<file path="config.mk">
export PLATFORM = ihp-sg13g2
export DESIGN_NAME = adder_3bit_accum_ctrl
export DESIGN_NICKNAME = d
export VERILOG_FILES = /design/src/rtl/adder_3bit_accum_ctrl.sv
export SDC_FILE = /design/constraint.sdc
export NUM_CORES = 1
export LEC_CHECK = 0
export BUFFER_PORTS_ARGS = -buffer_cell sg13g2_buf_2
export CORE_MARGIN = 18
export CORE_UTILIZATION = 30
export DETAILED_ROUTE_END_ITERATION = 8
export PLACE_DENSITY = 0.48
export SYNTH_ARGS = -nofsm -noshare
export SYNTH_HDL_FRONTEND = slang
export SYNTH_SLANG_ARGS = --single-unit
export TNS_END_PERCENT = 30
</file>
<file path="constraint.sdc">
create_clock -name clk -period 1.1 [get_ports clk]
set_input_delay 0.22 -clock clk [delete_from_list [all_inputs] [get_ports clk]]
set_output_delay 0.22 -clock clk [all_outputs]
set_load 0.02 [all_outputs]
</file>
<file path="src/rtl/adder_3bit_accum_ctrl.sv">
// adder_3bit_accum_ctrl
//
// Sequential control stage around the team's combinational 3-bit adder.
// Operands arrive on a valid/ready stream. Each accepted operand is added to
// a running accumulator through the external adder. After FRAME_LEN operands
// the final 3-bit sum and a saturating count of adder carry-outs are offered
// on a valid/ready result port.
//
// Parameters:
//   FRAME_LEN  operands per frame (1..15)
//   OVF_W      width of the carry-out counter
//
// Ports:
//   clk, rst              clock (rising edge), async active-high reset
//   in_valid/in_ready     operand handshake, in_data is the 3-bit operand
//   add_a/add_b           to adder: accumulator operand / incoming operand
//   add_sum/add_cout      from adder: sum and carry-out (same cycle)
//   out_valid/out_ready   frame result handshake
//   out_sum/out_ovf       frame final sum / number of carry-outs
//   busy                  frame in progress or result pending
//
// Optional feature (macro ADDER_3BIT_ACCUM_SATURATE_EN): an accept whose
// addition carries out loads 3'b111 into the accumulator instead of the
// wrapped sum. The carry-out count is unaffected.

module adder_3bit_accum_ctrl #(
    parameter int FRAME_LEN = 4,
    parameter int OVF_W     = 4
) (
    input  logic             clk,
    input  logic             rst,
    input  logic             in_valid,
    output logic             in_ready,
    input  logic [2:0]       in_data,
    output logic [2:0]       add_a,
    output logic [2:0]       add_b,
    input  logic [2:0]       add_sum,
    input  logic             add_cout,
    output logic             out_valid,
    input  logic             out_ready,
    output logic [2:0]       out_sum,
    output logic [OVF_W-1:0] out_ovf,
    output logic             busy
);

    typedef enum logic [1:0] {
        IDLE = 2'd0,
        ACC  = 2'd1,
        DONE = 2'd2
    } state_t;

    localparam logic [3:0]       FRAME_LEN_C = 4'(FRAME_LEN);
    localparam logic [OVF_W-1:0] OVF_MAX     = '1;

    state_t           state_q, state_d;
    logic [2:0]       acc_q, acc_d;
    logic [3:0]       cnt_q, cnt_d;
    logic [OVF_W-1:0] ovf_q, ovf_d;
    logic [2:0]       outSum_q, outSum_d;
    logic [OVF_W-1:0] outOvf_q, outOvf_d;
    logic             outValid_q, outValid_d;

    logic             accept;
    logic [2:0]       accNext;
    logic [OVF_W-1:0] ovfNext;

    // Ready is forced low during reset so nothing upstream sees a handshake
    // while the block is held in reset.
    assign in_ready  = !rst && (state_q != DONE);
    assign accept    = in_valid && in_ready;
    assign busy      = (state_q != IDLE);
    assign out_valid = outValid_q;
    assign out_sum   = outSum_q;
    assign out_ovf   = outOvf_q;

    // The first operand of a frame is added to zero, whatever acc holds.
    assign add_a = (state_q == IDLE) ? 3'b000 : acc_q;
    assign add_b = in_data;

`ifdef ADDER_3BIT_ACCUM_SATURATE_EN
    // A carry-out pins the accumulator at its maximum.
    assign accNext = add_cout ? 3'b111 : add_sum;
`else
    // Plain 3-bit wrap; the lost carry is only recorded in ovf.
    assign accNext = add_sum;
`endif

    // Carry counter sticks at all-ones once full.
    assign ovfNext = (add_cout && (ovf_q != OVF_MAX)) ? (ovf_q + OVF_W'(1)) : ovf_q;

    // Next-state logic: accumulate while a frame is open, publish the result
    // on the final beat, and clear the frame on the result handshake.
    always_comb begin
        state_d    = state_q;
        acc_d      = acc_q;
        cnt_d      = cnt_q;
        ovf_d      = ovf_q;
        outSum_d   = outSum_q;
        outOvf_d   = outOvf_q;
        outValid_d = outValid_q;

        case (state_q)
            IDLE, ACC: begin
                if (accept) begin
                    acc_d = accNext;
                    ovf_d = ovfNext;
                    cnt_d = cnt_q + 4'd1;
                    if ((cnt_q + 4'd1) == FRAME_LEN_C) begin
                        state_d    = DONE;
                        outSum_d   = accNext;
                        outOvf_d   = ovfNext;
                        outValid_d = 1'b1;
                    end else begin
                        state_d = ACC;
                    end
                end
            end
            DONE: begin
                // out_valid is always high here, so out_ready alone completes
                // the handshake. The published result stays on the outputs.
                if (out_ready) begin
                    state_d    = IDLE;
                    outValid_d = 1'b0;
                    acc_d      = 3'b000;
                    cnt_d      = 4'd0;
                    ovf_d      = '0;
                end
            end
            default: begin
                state_d = IDLE;
            end
        endcase
    end

    // State and datapath registers.
    always_ff @(posedge clk or posedge rst) begin
        if (rst) begin
            state_q    <= IDLE;
            acc_q      <= 3'b000;
            cnt_q      <= 4'd0;
            ovf_q      <= '0;
            outSum_q   <= 3'b000;
            outOvf_q   <= '0;
            outValid_q <= 1'b0;
        end else begin
            state_q    <= state_d;
            acc_q      <= acc_d;
            cnt_q      <= cnt_d;
            ovf_q      <= ovf_d;
            outSum_q   <= outSum_d;
            outOvf_q   <= outOvf_d;
            outValid_q <= outValid_d;
        end
    end

endmodule
</file>
==> results.cfg, run 1 <==
[yosys]
synthesis.area_mm2 = 0.00183
avgSynthCellArea_um2 = 17.7
syn_nets = 114
synth_top_area_share = 0.564
syn_inst = 103
synthTopCellsByArea = dfrbpq_1, mux2_1, nor2_1
ys.flop_type = dfrbpq_1
ys_seq_elements = 21
synthDistinctLibCells = 25
seq_area_frac_synth = 0.564
yosysWarnings = 1
synth_top_area_cell = dfrbpq_1

[power_and_ir_drop]
ir_worst_vdd_mv = 10.3
power_density_mw_per_mm2 = 1180
p_comb_frac = 0.231
p_int_mw = 1.88
p_leak_nw = 241
p_clk_frac = 0.140
switchingPower_mw = 0.600
p_sw_frac = 0.242
seq_power_share = 0.629

[clocking]
cts_sinks = 21
clkTransAtPathRegs_ns = 0.04
clk_root_buffer_cell = buf_4
cts_buffers = 5
postCtsSetupRepairBufs = 0
htreeDepth = 2
clock_latency_ns = 0.19
clockBufferDepth = 2
cts_tree = built

[die]
start_util = 0.310
rows = 20
die_x_um = 114
die_area_mm2 = 0.0130
die_h_um = 114
io_pins = 27
taps = 0
design.core.area_mm2 = 0.00588

[layout]
area_growth_pct = 15.8
final_area_mm2 = 0.00211
final_common_cell = buf_2
layout_common_cells = buf_2, dfrbpq_1, inv_1
n_antenna_cell = 0
drive_above_1_share = 0.248
layout.nets = 143

[worst_setup_path]
crit_path_cell_trace = nand2_2, or3_2, nor2_2, mux2_1
r2r_start = cnt_q[0]
start_kind = flip-flop
worstPathMaxFanout = 7
path_delay_family = simple AND/OR/NAND/NOR gates
r2r_slack_ns = 0.08
required_ns = 1.17
crit_arrival_ns = 1.09
endpoint_kind = flip-flop
reg2reg_depth = 4
r2r_end = out_ovf[0]
critPathBufInv = 0
worst_path_largest_cell_delay_ns = 0.22
path_class = reg2reg
crit_slowest_cell = dfrbpq_1

[hold_path]
hold_path_depth = 3
min-delay-start = add_sum[1]
hp-class = in2reg
holdPathEnd = acc_q[1]

[run_status]
run_status = completed

[global_route]
grt_util_all_layers = 0.0361
antenna_found_initial = 0
grt_pass1_vias = 809
gr-total-overflow = 0
grt_pass1_wl_mm = 4.99
grt_max_degree = 9

[timing]
relSlewSlack = 0.897
fin_crit_ns = 1.02
rsz0062_at_grt = no
fmax_ghz = 0.983
drv_fanout = 0
clock_skew_ns = 0.00395
setup_violations = 0
slew_viol_final = 0
finalCritPeriodShare = 0.925
finalSetupTns_ns = 0
final-hold-violation-count = 0
tightestPinTransition_ns = 0.258

[routing]
drt_iter0_markers = 23
first_pass_iters = 4
wl_per_cell_um = 23.1
vias = 771
routed_via_density = 5.80
wl_mm = 3.08
antenna_left = 0
post-route-drc-count = 0

[place]
dp_hpwl_mm = 2.36
gp_congestion = 0.482
placed_cell_area_mm2 = 0.00202
io_buffers = 20

[run]
cap_violations = 0
-- power groups by stage --
stage	Sequential (mW)	Combinational (mW)	Clock, mW
4_1_cts	1.57	0.589	0.363
2_1_floorplan	1.62	0.316	0
3_3_place_gp	1.58	0.580	0
3_5_place_dp	1.57	0.591	0
5_1_grt	1.59	0.637	0.390
6_report	1.56	0.573	0.348
-- registers in the layout, indices dropped and copies added (netlist names) --
| signal | flops |
|---|---|
| cnt_q | 4 |
| out_ovf | 4 |
| ovf_q | 4 |
| acc_q | 3 |
| out_sum | 3 |
| state_q | 2 |
| out_valid | 1 |
-- cell families (layout without fill, tap and decap cells) --
logic type	after synthesis	after routing	synth area share
xor gates and xnor gates	3	3	0.0239
AOI/OAI and AO/OA	16	16	0.0885
DFF	21	21	0.564
and+or+nand+nor	45	45	0.221
muxes	6	6	0.0596
buffers and inverters	12	42	0.0437
-- metal layers --
| layer | GRT usage | up-vias | routed length [um] |
|---|---|---|---|
| Metal2 | 0.0918 | 351 | 1700 |
| Metal3 | 0.0569 | 4 | 1370 |
| Metal1 | - | 416 | - |
| Metal4 | 0 | 0 | 7 |
| Metal5 | 0 | - | 0 |
-- cell type report --
class	count	area [um^2]
clock buffers	5	72.6
clock inverters	3	16.3
fillers	396	3760
inverters	8	43.5
multi-input cells	70	717
flip-flops and latches	21	1030
repair buffers	26	234
-- worst min-delay path: cells and delay by family --
kind	cells	cell delay (ns)
AO/OA/AOI/OAI	1	0.05
buffers and inverters	2	0.09
-- worst max-delay path by stage --
stage	from	endpoint	slack (ns)	depth (start not counted)
after floorplan	cnt_q[0]	out_ovf[0]	0.19	4
after global placement	in_valid	out_ovf[0]	0.08	5
after CTS	state_q[1]	in_ready	0.06	4
after detailed placement	in_valid	out_ovf[0]	0.07	5
final	cnt_q[0]	out_ovf[0]	0.08	4
after global routing	cnt_q[0]	out_ovf[0]	0.01	4
-- cell usage after synthesis (all sizes together) (2+ instances only) --
cell / n
a21o: 4
a21oi: 5
and2: 5
and3: 2
buf: 4
dfrbpq: 21
inv: 8
mux2: 6
nand2: 9
nand2b: 3
nand3: 4
nor2: 11
nor2b: 5
nor3: 2
o21ai: 6
xnor2: 3
-- repair_timing --
action / in CTS / in global routing
hold buffers: 0 / 0
setup endpoints to repair: 0 / 1
resized for setup: 0 / 1
-- per-stage QoR --
step | hold slack, ns | power, mW | utilization | setup slack (ns) | instances
4_1_cts | 0.212 | 2.52 | 0.359 | 0.0600 | 133
3_3_place_gp | 0.274 | 2.16 | 0.344 | 0.0842 | 125
6_report | 0.216 | 2.48 | 0.360 | 0.0827 | 133
5_1_grt | 0.217 | 2.62 | 0.360 | 0.0104 | 133
3_5_place_dp | 0.276 | 2.16 | 0.344 | 0.0701 | 125
2_1_floorplan | 0.260 | 1.94 | - | 0.191 | 103
Note: power is estimated with default switching activity, not from simulation.
==> run 2, diff against run 1 <==
Settings changed: CTS_BUF_LIST from default to sg13g2_buf_8.
Clock period 1.1 ns to 1.14 ns, I/O delays scaled along.
==> run 2 against run 1 <==
Register-to-register slack is essentially flat. Die area is the same. Combinational power shrank 2%. Sequential power shrank 3%. Final area grew 2.0%. Power grew 4.5%. Non-clock buffer count grew 1. Routed wire length grew 4.1%. Clock power grew 50%. Count of clock-buffer cells in the layout is the same. Critical path type unchanged. Critical endpoint unchanged. Largest cell class unchanged.
==> results.cfg, run 2 (same netlist as run 1, synthesis figures left out) <==
[hold_path]
hp-class = in2reg
min-delay-start = add_sum[0]
holdPathEnd = acc_q[0]
hold_path_depth = 3

[die]
start_util = 0.310
taps = 0
die_x_um = 114
design.core.area_mm2 = 0.00588
rows = 20
die_h_um = 114
die_area_mm2 = 0.0130
io_pins = 27

[layout]
layout.nets = 144
n_antenna_cell = 0
seqCellArea_mm2 = 0.00103
area_growth_pct = 18.1
utilization = 0.367
drive_above_1_share = 0.224
final_common_cell = dfrbpq_1
final_area_mm2 = 0.00216
layout_common_cells = dfrbpq_1, buf_2, inv_1
fill_cells = 386
multiInputGateArea_um2 = 717

[timing]
rsz0062_at_grt = no
fmax_ghz = 0.958
relSlewSlack = 0.896
tightestPinTransition_ns = 0.261
setup_violations = 0
fin_ws_ns = 0.0965
final-hold-violation-count = 0
fin_crit_ns = 1.04
slew_viol_final = 0
drv_fanout = 0
finalCritPeriodShare = 0.915
finalSetupTns_ns = 0
clock_skew_ns = 0.00223

[power_and_ir_drop]
p_total_mw = 2.60
ir_worst_vdd_mv = 6.94
power_density_mw_per_mm2 = 1200
p_leak_nw = 242

[routing]
dr_wl_metal3_mm = 1.32
wl_metal4_um = 6
drt_iter0_markers = 27
wl_mm = 3.20
antenna_left = 0
first_pass_iters = 4
metal2_length_mm = 1.87
wl_per_cell_um = 23.9
post-route-drc-count = 0
vias = 755
routed_via_density = 5.63

[place]
gp_congestion = 0.479
post-place-ws_ns = 0.0805
io_buffers = 20
dp_hpwl_mm = 2.45
placed_cell_area_mm2 = 0.00202

[clocking]
clkTransAtPathRegs_ns = 0.03
cts_buffers = 5
cts_tree = built
postCtsSetupRepairBufs = 0
htreeDepth = 2
cts_sinks = 21
clock_latency_ns = 0.14
post_cts_resize_count = 0
clockBufferDepth = 2
clk_root_buffer_cell = buf_8
cts.hold.buffers_added = 0

[global_route]
grt_pass1_vias = 801
grt_pass1_wl_mm = 5.14
antenna_found_initial = 0
grt_util_all_layers = 0.0383
gr-total-overflow = 0
grt_max_degree = 9

[run]
cap_violations = 0

[worst_setup_path]
r2r_slack_ns = 0.1
critPathBufInv = 0
crit_slowest_cell = mux2_1
reg2reg_depth = 4
crit_arrival_ns = 1.06
start_kind = flip-flop
path_class = reg2reg
required_ns = 1.16
endpoint_kind = flip-flop
r2r_end = out_ovf[0]
crit_path_cell_trace = nand2_2, or3_2, nor2_2, mux2_1
worstPathMaxFanout = 8
path_delay_family = simple AND/OR/NAND/NOR gates
worst_path_largest_cell_delay_ns = 0.22
r2r_start = cnt_q[0]

[run_status]
run_status = completed
==> run 2: changes by cell type in the layout (fill, tap and decap cells not counted) <==
cell | previous run | this run
buf_4 | 6 | 0
buf_2 | 21 | 20
dfrbpq_1 | 20 | 21
buf_1 | 4 | 7
buf_8 | 0 | 5
dfrbpq_2 | 1 | 0
==> run 2: layer usage <==
layer	track usage	up-vias	part of all wire
Metal1	-	415	-
Metal2	0.102	338	0.59
Metal3	0.0566	2	0.41
Metal4	0	0	0.0019
Metal5	0	-	0
==> run 2: per-stage QoR <==
| stage | hold WS (ns) | instances |
|---|---|---|
| 6_report | 0.271 | 134 |
| 5_1_grt | 0.282 | 134 |
| 4_1_cts | 0.264 | 134 |
| 3_5_place_dp | 0.281 | 126 |
| 3_3_place_gp | 0.272 | 126 |
| 2_1_floorplan | 0.260 | 103 |
==> run 2: worst max path at each step <==
| stage | slack (ns) | end | depth (start not counted) | start |
|---|---|---|---|---|
| after floorplan | 0.22 | out_ovf[0] | 4 | in_valid |
| after global placement | 0.10 | out_ovf[0] | 5 | in_valid |
| after detailed placement | 0.08 | out_sum[0] | 5 | in_valid |
| after CTS | 0.09 | out_ovf[0] | 4 | cnt_q[0] |
| after global routing | 0.05 | out_ovf[0] | 4 | cnt_q[0] |
| final | 0.1 | out_ovf[0] | 4 | cnt_q[0] |
==> run 2: layout make-up <==
class | count | area share
clock buffers | 5 | 0.0547
clock inverters | 3 | 0.00758
inverters | 8 | 0.0202
multi-input cells | 70 | 0.332
flip-flops and latches | 21 | 0.477
repair buffers | 27 | 0.108
==> run 2: tightest hold or removal path, cell delays in order <==
cell     delay [ns]
buf_2          0.06
inv_1          0.03
o21ai_1        0.06
==> run 2: where the power goes <==
part	switching, mW	internal, mW
Combinational	0.292	0.268
Clock	0.192	0.331
Sequential	0.131	1.38
Total	0.615	1.98
==> run 3, diff against run 2 <==
--- a/config.mk
+++ b/config.mk
@@ -12,3 +12,3 @@
 export DETAILED_ROUTE_END_ITERATION = 8
-export PLACE_DENSITY = 0.48
+export PLACE_DENSITY = 0.5
 export SYNTH_ARGS = -nofsm -noshare
==> constraint.sdc (replaced) <==
create_clock -name clk -period 0.9 [get_ports clk]
set_input_delay 0 -clock clk [delete_from_list [all_inputs] [get_ports clk]]
set_output_delay 0 -clock clk [all_outputs]
set_load 0.02 [all_outputs]
==> run 3 against run 2 <==
Setup slack worse by 0.059 ns. Largest cell class unchanged. Largest power group unchanged. Count of clock-buffer cells in the layout unchanged. Routed wire length fell by 1.5%. Global-route usage shrank 0.11 points. First-iteration DRC count shrank 15%.
==> results.cfg, run 3 (same netlist as run 1, synthesis figures left out) <==
[place]
gp_congestion = 0.483
io_buffers = 20
dp_hpwl_mm = 2.52

[layout]
area_growth_pct = 23.7
final_common_cell = buf_2
multiInputGateArea_um2 = 731
layout.nets = 152
seqCellArea_mm2 = 0.00103
drive_above_1_share = 0.282
fill_cells = 386
n_antenna_cell = 0
layout_common_cells = buf_2, dfrbpq_1, inv_1

[worst_setup_path]
critPathLaunch = cnt_q[1]
crit_arrival_ns = 0.89
r2r_end = out_valid
required_ns = 0.93
r2r_slack_ns = 0.04
reg2reg_depth = 5
endpoint_kind = flip-flop
r2r_start = cnt_q[1]
path_class = reg2reg
start_kind = flip-flop
crit_end = out_valid
worstPathMaxFanout = 3

[routing]
drt_iter0_markers = 23
vias = 789
wl_per_cell_um = 22.2
metal2_length_mm = 1.81
wl_mm = 3.15
antenna_left = 0
routed_via_density = 5.56
post-route-drc-count = 0
dr_wl_metal3_mm = 1.28
first_pass_iters = 4
wl_metal4_um = 68

[hold_path]
hp-class = in2out

[clocking]
cts_sinks = 21
clock_latency_ns = 0.14
htreeDepth = 2
cts_tree = built
cts_buffers = 5
clk_root_buffer_cell = buf_8
clkTransAtPathRegs_ns = 0.03
clockBufferDepth = 2

[timing]
finalSetupTns_ns = 0
drv_fanout = 0
fin_crit_ns = 0.862
clock_skew_ns = 0.000800
rsz0062_at_grt = yes
setup_violations = 0
finalCritPeriodShare = 0.958
slew_viol_final = 0
final-hold-violation-count = 0
fmax_ghz = 1.16
tightestPinTransition_ns = 0.175
relSlewSlack = 0.930

[power_and_ir_drop]
power_density_mw_per_mm2 = 1480
ir_worst_vdd_mv = 9.51
p_total_mw = 3.34
p_leak_nw = 236

[global_route]
antenna_found_initial = 0
grt_util_all_layers = 0.0372
grt_pass1_vias = 850
gr-total-overflow = 0
grt_pass1_wl_mm = 5.15
grt_max_degree = 9

[run_status]
run_status = completed

[die]
design.core.area_mm2 = 0.00588
rows = 20
taps = 0
start_util = 0.310
io_pins = 27
die_h_um = 114
die_x_um = 114
die_area_mm2 = 0.0130

[run]
cap_violations = 0
## run 3: metrics by stage
stage               utilization  cell area [um^2]  worst slack (ns)  hold WS [ns]  cells
detailed placement        0.352              2070           -0.0256     0.0000799    132
CTS                       0.380              2240           0.00778     0.0000799    142
finish                    0.384              2260            0.0378     0.0000164    142
global route              0.384              2260           -0.0101      0.000242    142
global placement          0.352              2070            0.0188     0.0000799    132
floorplan                     -              1830          -0.00948        0.0585    103
## run 3: what timing repair did
item / CTS / global route
hold buffers: 0 / 0
setup endpoints to repair: 7 / 11
pin swaps: 1 / 2
setup buffers: 2 / 0
resized for setup: 0 / 6
gates cloned: 0 / 0
## run 3: area by class of cell
cell class,count,share of cell area
multi-input combinational,70,0.324
sequential,21,0.457
clock inverter,3,0.00723
clock buffer,5,0.0523
timing repair buffer,35,0.140
inverter,8,0.0193
## run 3: worst min path at each step
stage	from	endpoint	slack, ns	depth (start not counted)
2_1_floorplan	rst	in_ready	0.06	1
3_3_place_gp	in_data[0]	add_b[0]	0.00008	0
3_5_place_dp	in_data[0]	add_b[0]	0.00008	0
4_1_cts	in_data[0]	add_b[0]	0.00008	0
5_1_grt	in_data[0]	add_b[0]	0.0002	0
6_report	in_data[1]	add_b[1]	0.00002	0
## run 3: per-layer routing
layer	part of all wire	GRT usage	vias to the layer above
Metal3	0.41	0.0589	12
Metal5	0	0	-
Metal2	0.57	0.0940	342
Metal4	0.022	0	0
Metal1	-	-	435
## run 3: critical path: stages, from the launching register on
cell and delay (ns):
dfrbpq_2 0.18, nand2_2 0.05, or3_2 0.17, buf_2 0.09
a21o_1 0.13, a21o_1 0.12
## run 3: report_power, final
part | switching (mW) | internal, mW
registers | 0.146 | 1.76
logic | 0.404 | 0.382
clock network | 0.234 | 0.419
